--- config.mk ---
export PLATFORM = asap7
export DESIGN_NAME = pipe_hazard_ctrl
export DESIGN_NICKNAME = d
export VERILOG_FILES = /design/src/rtl/pipe_hazard_ctrl.sv
export SDC_FILE = /design/constraint.sdc
export NUM_CORES = 1
export LEC_CHECK = 0
export ABC_CLOCK_PERIOD_IN_PS = 440
export BUFFER_PORTS_ARGS = -buffer_cell BUFx4_ASAP7_75t_R
export CORE_MARGIN = 1.2
export CORE_UTILIZATION = 25
export CORNER = TC
export CTS_BUF_LIST = BUFx8_ASAP7_75t_R
export CTS_CLUSTER_SIZE = 12
export DETAILED_ROUTE_END_ITERATION = 8
export PLACE_DENSITY_LB_ADDON = 0.3
export SKIP_LAST_GASP = 1
export SLEW_MARGIN = 20
export SYNTH_ARGS = -nofsm -noshare
export SYNTH_HDL_FRONTEND = slang
export SYNTH_SLANG_ARGS = --single-unit
--- constraint.sdc ---
# times in ps, capacitances in fF
create_clock -name clk_i -period 440 [get_ports clk_i]
set_clock_uncertainty 20 [all_clocks]
set_input_delay 66 -clock clk_i [delete_from_list [all_inputs] [get_ports clk_i]]
set_output_delay 66 -clock clk_i [all_outputs]
set_load 0.5 [all_outputs]
--- src/rtl/pipe_hazard_ctrl.sv ---
// Pipeline sequencer for the fetch/decode/alu/tlblookup/wb processor.
// Generates the per-stage register enables and bubble/flush controls:
//   - a three-slot scoreboard (alu, tlb, wb) of in-flight register writes
//     stalls decode on read-after-write hazards (no bypass network);
//   - a taken branch in decode flushes the fetched instruction and masks
//     the following decode slot;
//   - a TLB miss freezes the pipe (only wb drains, with a bubble) until
//     the miss-done pulse.
// Saturating counters report stalled cycles and TLB miss entries.
// Ports:
//   clk_i, reset_i               clock, synchronous active-high reset
//   dec_*_i                      decode-stage instruction information
//   tlb_miss_i, tlb_miss_done_i  miss level / serviced pulse
//   enable_*_o                   per-stage pipeline register enables
//   bubble_alu_o, bubble_wb_o    force we=0 into the alu / wb stage register
//   flush_decode_o               clear the fetch->decode register
//   stall_cycles_o, miss_count_o performance counters
module pipe_hazard_ctrl #(
  parameter int unsigned REG_AW  = 3,
  parameter int unsigned R0_ZERO = 0,
  parameter int unsigned CNT_W   = 16
) (
  input  logic              clk_i,
  input  logic              reset_i,
  input  logic              dec_valid_i,
  input  logic [REG_AW-1:0] dec_srca_addr_i,
  input  logic              dec_srca_used_i,
  input  logic [REG_AW-1:0] dec_srcb_addr_i,
  input  logic              dec_srcb_used_i,
  input  logic [REG_AW-1:0] dec_dest_addr_i,
  input  logic              dec_we_i,
  input  logic              dec_branch_taken_i,
  input  logic              tlb_miss_i,
  input  logic              tlb_miss_done_i,
  output logic              enable_pc_o,
  output logic              enable_decode_o,
  output logic              enable_alu_o,
  output logic              enable_tlblookup_o,
  output logic              enable_wb_o,
  output logic              bubble_alu_o,
  output logic              bubble_wb_o,
  output logic              flush_decode_o,
  output logic [CNT_W-1:0]  stall_cycles_o,
  output logic [CNT_W-1:0]  miss_count_o
);

  typedef enum logic [0:0] {StRun, StMissWait} state_e;

  state_e            state_q, state_d;
  logic              kill_q, kill_d;
  logic              alu_v_q, alu_v_d, tlb_v_q, tlb_v_d, wb_v_q, wb_v_d;
  logic [REG_AW-1:0] alu_a_q, alu_a_d, tlb_a_q, tlb_a_d, wb_a_q, wb_a_d;
  logic [CNT_W-1:0]  stall_q, miss_q;
  logic              miss_inc;
  logic              dv, hit_a, hit_b, raw;

  function automatic logic slot_hit(input logic v, input logic [REG_AW-1:0] slot_a,
                                    input logic [REG_AW-1:0] src_a);
    return v && (slot_a == src_a) && !((R0_ZERO != 0) && (src_a == '0));
  endfunction

  always_comb begin
    // The instruction behind an accepted taken branch is wrong-path.
    dv    = dec_valid_i & ~kill_q;
    hit_a = slot_hit(alu_v_q, alu_a_q, dec_srca_addr_i) |
            slot_hit(tlb_v_q, tlb_a_q, dec_srca_addr_i) |
            slot_hit(wb_v_q, wb_a_q, dec_srca_addr_i);
    hit_b = slot_hit(alu_v_q, alu_a_q, dec_srcb_addr_i) |
            slot_hit(tlb_v_q, tlb_a_q, dec_srcb_addr_i) |
            slot_hit(wb_v_q, wb_a_q, dec_srcb_addr_i);
    raw   = dv & ((dec_srca_used_i & hit_a) | (dec_srcb_used_i & hit_b));
  end

  always_comb begin
    state_d            = state_q;
    kill_d             = 1'b0;
    alu_v_d            = alu_v_q;
    alu_a_d            = alu_a_q;
    tlb_v_d            = tlb_v_q;
    tlb_a_d            = tlb_a_q;
    wb_v_d             = wb_v_q;
    wb_a_d             = wb_a_q;
    miss_inc           = 1'b0;
    enable_pc_o        = 1'b1;
    enable_decode_o    = 1'b1;
    enable_alu_o       = 1'b1;
    enable_tlblookup_o = 1'b1;
    enable_wb_o        = 1'b1;
    bubble_alu_o       = 1'b0;
    bubble_wb_o        = 1'b0;
    flush_decode_o     = 1'b0;

    if (!reset_i) begin
      unique case (state_q)
        StRun: begin
          if (tlb_miss_i) begin
            // Freeze everything but wb, which drains a bubble.
            enable_pc_o        = 1'b0;
            enable_decode_o    = 1'b0;
            enable_alu_o       = 1'b0;
            enable_tlblookup_o = 1'b0;
            bubble_wb_o        = 1'b1;
            wb_v_d             = 1'b0;
            miss_inc           = 1'b1;
            state_d            = StMissWait;
          end else if (raw) begin
            enable_pc_o     = 1'b0;
            enable_decode_o = 1'b0;
            bubble_alu_o    = 1'b1;
            alu_v_d         = 1'b0;
            tlb_v_d         = alu_v_q;
            tlb_a_d         = alu_a_q;
            wb_v_d          = tlb_v_q;
            wb_a_d          = tlb_a_q;
          end else begin
            alu_v_d        = dv & dec_we_i;
            alu_a_d        = dec_dest_addr_i;
            tlb_v_d        = alu_v_q;
            tlb_a_d        = alu_a_q;
            wb_v_d         = tlb_v_q;
            wb_a_d         = tlb_a_q;
            flush_decode_o = dv & dec_branch_taken_i;
            kill_d         = dv & dec_branch_taken_i;
          end
        end
        StMissWait: begin
          enable_pc_o        = 1'b0;
          enable_decode_o    = 1'b0;
          enable_alu_o       = 1'b0;
          enable_tlblookup_o = 1'b0;
          bubble_wb_o        = 1'b1;
          wb_v_d             = 1'b0;
          if (tlb_miss_done_i) begin
            state_d = StRun;
          end
        end
        default: state_d = StRun;
      endcase
    end
  end

  always_ff @(posedge clk_i) begin
    if (reset_i) begin
      state_q <= StRun;
      kill_q  <= 1'b0;
      alu_v_q <= 1'b0;
      alu_a_q <= '0;
      tlb_v_q <= 1'b0;
      tlb_a_q <= '0;
      wb_v_q  <= 1'b0;
      wb_a_q  <= '0;
      stall_q <= '0;
      miss_q  <= '0;
    end else begin
      state_q <= state_d;
      kill_q  <= kill_d;
      alu_v_q <= alu_v_d;
      alu_a_q <= alu_a_d;
      tlb_v_q <= tlb_v_d;
      tlb_a_q <= tlb_a_d;
      wb_v_q  <= wb_v_d;
      wb_a_q  <= wb_a_d;
      if (!enable_pc_o && (stall_q != '1)) begin
        stall_q <= stall_q + CNT_W'(1);
      end
      if (miss_inc && (miss_q != '1)) begin
        miss_q <= miss_q + CNT_W'(1);
      end
    end
  end

  assign stall_cycles_o = stall_q;
  assign miss_count_o   = miss_q;

endmodule
Word-level counts from Yosys, hierarchy flattened
Cells that the tools add are included.
{ "word_totals": {"register_bits": 46, "latchBits": 0, "ramBits": 0, "mem_bits_ro": 0, "in_bits": 18, "out_inout_bits": 40, "elab_cells": 71, "n_memories": 0} }
{ "op_classes": {"addsub": 2, "mul": 0, "div": 0, "order_cmp": 0, "n_eq_ne": 8, "shifts": 0, "n_mux": 25, "n_bitwise": 15, "reduce_logical": 11} }
{ "ops": {"columns": ["operator", "n"], "rows": [
  ["adder 16 x 1 -> 16 bit, second input constant", 2],
  ["inequality test 16 bit, second input constant", 2],
  ["two-way mux 1 bit", 20],
  ["equality test 3 bit", 6],
  ["one-hot mux 1 bit (2 select lines)", 5],
  ["logical AND 1 bit", 8],
  ["bitwise AND 1 bit", 6],
  ["bitwise OR 1 bit", 5],
  ["NOT 1 bit", 4],
  ["AND reduction 3 bit", 1],
  ["AND reduction 2 bit", 1],
  ["zero test 1 bit", 1]
]} }

Longest topological paths before layout
Gate-level depths: netlist of run 1.
{ "depth": {"depth_word": 13, "ltp_mapped": 8, "mapped_depth_nobuf": 7} }

Worst setup path before layout of run 1
OpenSTA, ideal clock, no wires.
{ "synth_timing": {"path_kind": "register -> output", "startpoint": "reg alu_a_q[0]", "endpoint": "out enable_pc_o", "arrival_time_ps": 269.6, "required_ps": 354.0, "setup_slack_ps": 84.4, "path_stages_with_launch": 9, "n_path_buf": 2, "cell_sequence": "DFFHQNx1 > XNOR2x2 > OR4x1 > AO31x2 > AOI21x1 > OR2x2 > BUFx2 > NAND2x1 > BUFx2"} }
{ "synth_between": {"elab_chain_cells": 11, "word_cells_on_any_way": 16, "classes_between": "2 x eq/ne; 4 x mux; 8 x bitwise; 2 x reduce/logical"} }
{ "synth_lines": {"columns": ["element", "line", "source"], "rows": [
  ["from (decl)", "52", "logic [REG_AW-1:0] alu_a_q, alu_a_d, tlb_a_q, tlb_a_d, wb_a_q, wb_a_d;"],
  ["from (signal assigned)", "158", "alu_a_q <= alu_a_d;"],
  ["equality test 3 bit", "59", "return v && (slot_a == src_a) && !((R0_ZERO != 0) && (src_a == '0));"],
  ["logical AND 1 bit", "59", null],
  ["bitwise OR 1 bit (on tied branches)", "65, 68", null],
  ["bitwise OR 1 bit (on tied branches)", "66, 69", null],
  ["bitwise AND 1 bit", "71", "raw = dv & ((dec_srca_used_i & hit_a) | (dec_srcb_used_i & hit_b));"],
  ["bitwise OR 1 bit (*)", "71", null],
  ["bitwise AND 1 bit (*)", "71", null],
  ["two-way mux 1 bit (*) (2 in series)", null, null],
  ["one-hot mux 1 bit (2 select lines) (*)", null, null],
  ["two-way mux 1 bit (*)", null, null],
  ["to (decl)", "35", "output logic enable_pc_o,"]
]} }
Mark *: on every way between the ends. The rest lies on a longest branch, timed or not.

Final worst setup path of run 1
{ "layout_timing": {"startpoint": "reg alu_a_q[0]", "endpoint": "out enable_pc_o"} }
{ "layout_between": {"elab_chain_cells": 11, "word_cells_on_any_way": 16, "classes_between": "2 x eq/ne; 4 x mux; 8 x bitwise; 2 x reduce/logical"} }
{ "layout_lines": {"columns": ["element", "line", "source"], "rows": [
  ["equality test 3 bit", "59", null],
  ["logical AND 1 bit", "59", null],
  ["bitwise OR 1 bit (on tied branches)", "65, 68", null],
  ["bitwise OR 1 bit (on tied branches)", "66, 69", null],
  ["bitwise AND 1 bit", "71", null],
  ["bitwise OR 1 bit (*)", "71", null],
  ["bitwise AND 1 bit (*)", "71", null],
  ["two-way mux 1 bit (*)", "106", "end else if (raw) begin"],
  ["two-way mux 1 bit (*)", "96", "if (tlb_miss_i) begin"],
  ["one-hot mux 1 bit (2 select lines) (*)", "94", "unique case (state_q)"],
  ["two-way mux 1 bit (*)", "93", "if (!reset_i) begin"]
]} }
Marked as above.

==> impl_results.md, run 1 <==
* Final setup fails at 0
* Worst setup path endpoint: enable_pc_o
* Mapped Cells at 266
* Clk root buf: BUFx8
* Hold Buf Count CTS at 0
* Yosys cell types at 31
* Wire per inst at 1.656 um
* Vias/cell at 5.749
* Pin count of the biggest net entering global routing at 39
* Critical path depth at 7
* Avg Cell Area, Syn at 0.1308 um2
* Share of post-route cells with drive strength above 1 at 45.48%
* Clk Latency, worst-skew pair at 49 ps
* M2 WL at 281 um
* Worst r2r src: stall_cycles_o[2]$_SDFFE_PP0P_
* Final Cycle Share at 95.29%
* Type of origin of the critical path: register
* Layout Nets at 338
* Power per Cell Area at 6265 mW/mm2
* Peak VDD IR at 2.211 mV
* CTS buffer count at 5
* Vias in the first global route at 2317
* M3 wire length at 314 um
* CTS resizes at 0
* Seq pwr share at 48.8%
* Number of diodes at 0
* Io pins at 58
* Die ar. at 201.6 um2
* Worst R2R End: stall_cycles_o[4]$_SDFFE_PP0P_
* Post-CTS setup repair buffer count at 0
* CP endpoint kind: output pin
* Gr usage total at 4.195%
* Setup_tns at 0 ps
* FF-to-FF path depth at 8
* Global-route wire length before repair at 1063 um
* M4 Routed Length at 44 um
* Synthesized area at 34.80 um2
* Post-layout util at 32.15%
* Row count at 43
* Delay-heaviest family, CP: simple AND/OR/NAND/NOR gates
* Worst Path Required at 354 ps
* Count of buffers from port buffering at 56
* Clk slew on worst S/H paths at 17 ps
* Yosys reg bits at 46
* DPL Wire Length at 526.8 um
* Seq/Total Area, Yosys at 38.54%
* Int Pwr at 0.2131 mW
* H-Tree Depth at 2
* RSZ-0062 raised after global routing: no
* DRC viols at 0
* Critical Path Fanout Max at 8
* Crit path buf inv count at 1
* Slowest cell on the critical path: DFFHQNx1
* Status: complete, no violations
* Grt ovf at 0
* Area Overhead vs Synth at 25.68%
* Most frequent cells in the layout: 56 x BUFx4, 46 x DFFHQNx1, 43 x INVx1, 22 x OA211x2, 21 x XNOR2x2
* Initial Util at 25.58%
* Max-slew violations at 0
* Max Clk Rate at 2385 MHz
* CP peak stage delay at 72 ps
* Switching Fraction at 22.20%
* Fill cells at 647
* R2R Setup Slk at 68 ps
* Clock power share at 37.2%
* Net count of the mapped netlist at 284
* Antenna viol nets, final at 0
* Sw Pwr at 0.06084 mW
* Non-Filler Instances at 407
* Critical Path Start: alu_a_q[0]$_SDFFE_PP0P_
* Critical path class: reg2out
* Slew headroom at 64.98%
* Drt total wl at 674 um
* CTS Sinks at 46
* Number of synthesis warnings at 1
* Final Hold Fails at 0
* DRT Pass-1 Iters at 4
* Crit path DAT at 333 ps
* Lkg Pwr at 43.36 nW
* Die Y at 14.20 um
* Comb pwr share at 14.0%
* CP Cell Sequence: XNOR2x2 -> OR4x1 -> AO31x2 -> AOI21x1 -> OR2x2 -> NAND2x1 -> BUFx4
* Vias at 2340
* Die width at 14.20 um
* Longest Clk Path Bufs at 2
* Maxcap violations at 0
* Most common cell after layout, fill and taps aside: BUFx4
* Worst-margin pin slew at 112.1 ps
* Dpl cells at 399
* CTS tree: built
* DRT iter0 DRCs at 45
* Final min period at 419.3 ps
* Min-delay worst type: in2reg
* Gpl congestion at 0.5168
* Core area at 136.0 um2
cells in the mapped netlist:
cell type	number	area [um2]
AND2x4	2	0.2916
NAND2x1	20	1.750
XNOR2x2	21	3.368
AND3x1	9	0.7873
OR2x2	11	0.9623
OA21x2	5	0.5103
OR3x1	8	0.6998
AOI211x1	2	0.3499
AOI21x1	3	0.3499
OA211x2	22	2.566
OR5x1	3	0.3499
AND4x1	2	0.2041
AO31x2	2	0.4666
INVx1	43	1.881
XNOR2x1	2	0.3499
BUFx6f	1	0.1458
NOR2x1	4	0.3499
OR2x4	1	0.1166
BUFx2	11	0.8019
AND3x2	1	0.1021
OR2x6	1	0.1750
DFFHQNx1	46	13.41
OR4x2	1	0.1166
NOR3x1	2	0.3208
TIEHIx1	1	0.04374
AO21x1	5	0.4374
OR5x2	1	0.1312
OAI21x1	15	1.750
AND2x2	9	0.7873
OR3x2	2	0.2041
OR4x1	10	1.021
power groups by stage:
stage / logic (mW) / registers [mW] / clock network [mW]
4_1_cts: 0.0389 / 0.134 / 0.105
3_5_place_dp: 0.0388 / 0.138 / 0
6_report: 0.0383 / 0.134 / 0.102
2_1_floorplan: 0.0289 / 0.137 / 0
3_3_place_gp: 0.0387 / 0.138 / 0
5_1_grt: 0.0405 / 0.134 / 0.108
worst min path at each step:
stage                     cells after the start                           from  slack [ps]                        endpoint
after floorplan                               1  miss_count_o[15]$_SDFFE_PP0P_          35   miss_count_o[15]$_SDFFE_PP0P_
after global placement                        1  miss_count_o[15]$_SDFFE_PP0P_          38   miss_count_o[15]$_SDFFE_PP0P_
after detailed placement                      1  miss_count_o[15]$_SDFFE_PP0P_          37   miss_count_o[15]$_SDFFE_PP0P_
after CTS                                     2             dec_branch_taken_i          22                  kill_q$_DFF_P_
after global routing                          2             dec_branch_taken_i          22                  kill_q$_DFF_P_
final                                         2                        reset_i          22  stall_cycles_o[6]$_SDFFE_PP0P_
worst register-to-register path, stage by stage (launching register included):
cell and delay [ps]:
DFFHQNx1 65, OR4x1 60, OR3x2 52, NOR3x1 29, NAND2x1 21, OAI21x1 25, BUFx3 45, OAI21x1 14
OA211x2 37
cell type report:
type	count	area [um2]	share of cell area, %
multi-input combinational	164	18.52	42.33
sequential	46	13.41	30.67
timing repair buffer	59	5.978	13.67
tap	86	2.508	5.733
inverter	43	1.881	4.300
clock buffer	8	1.400	3.200
tie	1	0.04374	0.1000
state kept, by name (all words and copies together) (netlist names):
register,flops
alu_v_q,1
miss_count_o,16
tlb_a_q,3
tlb_v_q,1
wb_v_q,1
alu_a_q,3
kill_q,1
wb_a_q,3
state_q,1
stall_cycles_o,16
cell families after synthesis:
group | Yosys count | synth area share (%)
buf+inv | 55 | 8.127
other cells | 1 | 0.1257
xor+xnor | 23 | 10.68
simple gates | 87 | 24.05
compound gates | 54 | 18.48
flops | 46 | 38.54
metal layers:
layer / GRT usage, % / vias to the layer above
M1: - / 986
M2: 8.772 / 1227
M3: 8.194 / 88
M4: 1.917 / 37
M5: 1.650 / 2
M6: 0 / 0
M7: 0 / -
through the flow:
step           worst slack, ps  power (mW)  hold slack (ps)  cell area [um2]
2_1_floorplan            84.41      0.1664            34.65            34.80
3_3_place_gp             61.71      0.1768            38.00            42.34
3_5_place_dp             61.02      0.1769            37.35            42.34
4_1_cts                  19.63      0.2774            22.08            43.74
5_1_grt                  9.807      0.2823            21.99            43.74
6_report                 20.74      0.2740            22.32            43.74
(Power assumes the default switching activity.)
==> inputs of run 2 (changes only) <==
Settings changed: CAP_MARGIN set to 0, RECOVER_POWER set to 25.
==> impl_results.md, run 2 (same netlist as run 1, synthesis figures left out) <==
* Final Cycle Share at 95.96% (+0.67 points)
* Pin count of the biggest net entering global routing at 39 (unchanged)
* DRT Pass-1 Iters at 2 (-2)
* CTS tree: built
* Die width at 14.20 um (unchanged)
* RSZ-0062 raised after global routing: no
* Worst-margin pin slew at 127.4 ps (+15.34 ps)
* Final setup fails at 0 (unchanged)
* Post-layout util at 32.12% (-0.032 points)
* Status: complete, no violations
* CP endpoint kind: output pin
* Max-slew violations at 0 (unchanged)
* Most frequent cells in the layout: 55 x BUFx4, 46 x DFFHQNx1, 43 x INVx1, 22 x OA211x2, 21 x XNOR2x2
* Layout Nets at 338 (unchanged)
* Wire per inst at 1.668 um (+0.74%)
* Longest Clk Path Bufs at 2 (unchanged)
* Global-route wire length before repair at 1063 um (unchanged)
* Type of origin of the critical path: register
* Worst Path Required at 354 ps (about the same)
* Die ar. at 201.6 um2 (unchanged)
* Most common cell after layout, fill and taps aside: BUFx4
* CTS Sinks at 46 (unchanged)
* Final Hold Fails at 0 (unchanged)
* Max Clk Rate at 2368 MHz (-0.70%)
* DRC viols at 0 (unchanged)
* Crit path DAT at 336 ps (+3 ps)
* Critical path class: reg2out
* Drt total wl at 679 um (+0.74%)
* Vias/cell at 5.786 (+0.64%)
* Gr usage total at 4.195% (unchanged)
* Lkg Pwr at 43.28 nW (-0.20%)
* Initial Util at 25.58% (unchanged)
* Area Overhead vs Synth at 25.56% (about the same)
* Min-delay worst type: in2reg
* Core area at 136.0 um2 (unchanged)
* Count of buffers from port buffering at 56 (unchanged)
* Vias in the first global route at 2317 (unchanged)
* Slew headroom at 60.18% (-4.8 points)
* CTS buffer count at 5 (unchanged)
* Post-CTS setup repair buffer count at 0 (unchanged)
* Antenna viol nets, final at 0 (unchanged)
* Die Y at 14.20 um (unchanged)
* Power per Cell Area at 6273 mW/mm2 (+0.14%)
* Peak VDD IR at 2.209 mV (about the same)
* Design area at 43.70 um2 (about the same)
* DRT iter0 DRCs at 36 (-20%)
* Gpl congestion at 0.5168 (unchanged)
* Maxcap violations at 0 (unchanged)
* CTS resizes at 0 (unchanged)
* Critical Path Fanout Max at 8 (unchanged)
* Row count at 43 (unchanged)
* Cell area after placement at 42.34 um2 (unchanged)
* H-Tree Depth at 2 (unchanged)
* Number of diodes at 0 (unchanged)
* Clk root buf: BUFx8
* Hold Buf Count CTS at 0 (unchanged)
* Fill cells at 649 (+0.31%)
* Worst hold margin at 23.84 ps (+1.519 ps)
* Io pins at 58 (unchanged)
* Setup_tns at 0 ps (unchanged)
* Final min period at 422.2 ps (+2.951 ps)
* Vias at 2355 (+0.64%)
* DPL Wire Length at 526.8 um (unchanged)
* Share of post-route cells with drive strength above 1 at 45.48% (unchanged)
* Clk slew on worst S/H paths at 17 ps (about the same)
* Grt ovf at 0 (unchanged)
* Clk Latency, worst-skew pair at 49 ps (about the same)
[run 2: cell count changes in the layout (fill, tap and decap cells not counted)]
cell,change
BUFx3,-1
BUFx4,-1
BUFx2,+2
[run 2: power breakdown]
part           total (mW)  switching, mW  leakage (nW)  internal, mW
combinational      0.0382         0.0156          31.2        0.0226
sequential          0.134        0.00480          10.2         0.129
clock               0.102         0.0407          1.91        0.0615
[run 2: final timing paths]
kind / from / endpoint / slack, ps / cells past startpoint
worst max-delay path: alu_a_q[0]$_SDFFE_PP0P_ / enable_pc_o / 18 / 7
worst min-delay path: dec_branch_taken_i / kill_q$_DFF_P_ / 24 / 2
worst min register to register: miss_count_o[15]$_SDFFE_PP0P_ / miss_count_o[15]$_SDFFE_PP0P_ / 36 / 1
worst max register to register: stall_cycles_o[2]$_SDFFE_PP0P_ / stall_cycles_o[4]$_SDFFE_PP0P_ / 69 / 8
[run 2: layer usage]
metal / wire length [um] / GRT usage [%]
M5: 33 / 1.650
M3: 311 / 8.194
M6: 0 / 0
M2: 287 / 8.772
M7: 0 / 0
M4: 46 / 1.917
[run 2: worst max-delay path, cell delays in order, from the launching register on]
cell and delay, ps:
DFFHQNx1 72, XNOR2x2 44, OR4x1 39, AO31x2 23, AOI21x1 22, OR2x2 39, NAND2x1 16, BUFx4 31
[run 2: cell type report]
type | instances | area (um2) | area share, %
tap | 86 | 2.508 | 5.739
sequential | 46 | 13.41 | 30.70
inverter | 43 | 1.881 | 4.304
multi-input combinational | 164 | 18.52 | 42.38
clock buffer | 8 | 1.400 | 3.203
tie | 1 | 0.04374 | 0.1001
timing repair buffer | 59 | 5.934 | 13.58
[run 2: stage by stage]
step	cells	total power, mW	setup slack (ps)
after floorplan	266	0.1664	84.41
after global routing	407	0.2822	8.220
after global placement	399	0.1768	61.71
after detailed placement	399	0.1769	61.02
final	407	0.2741	17.79
after CTS	407	0.2774	19.63
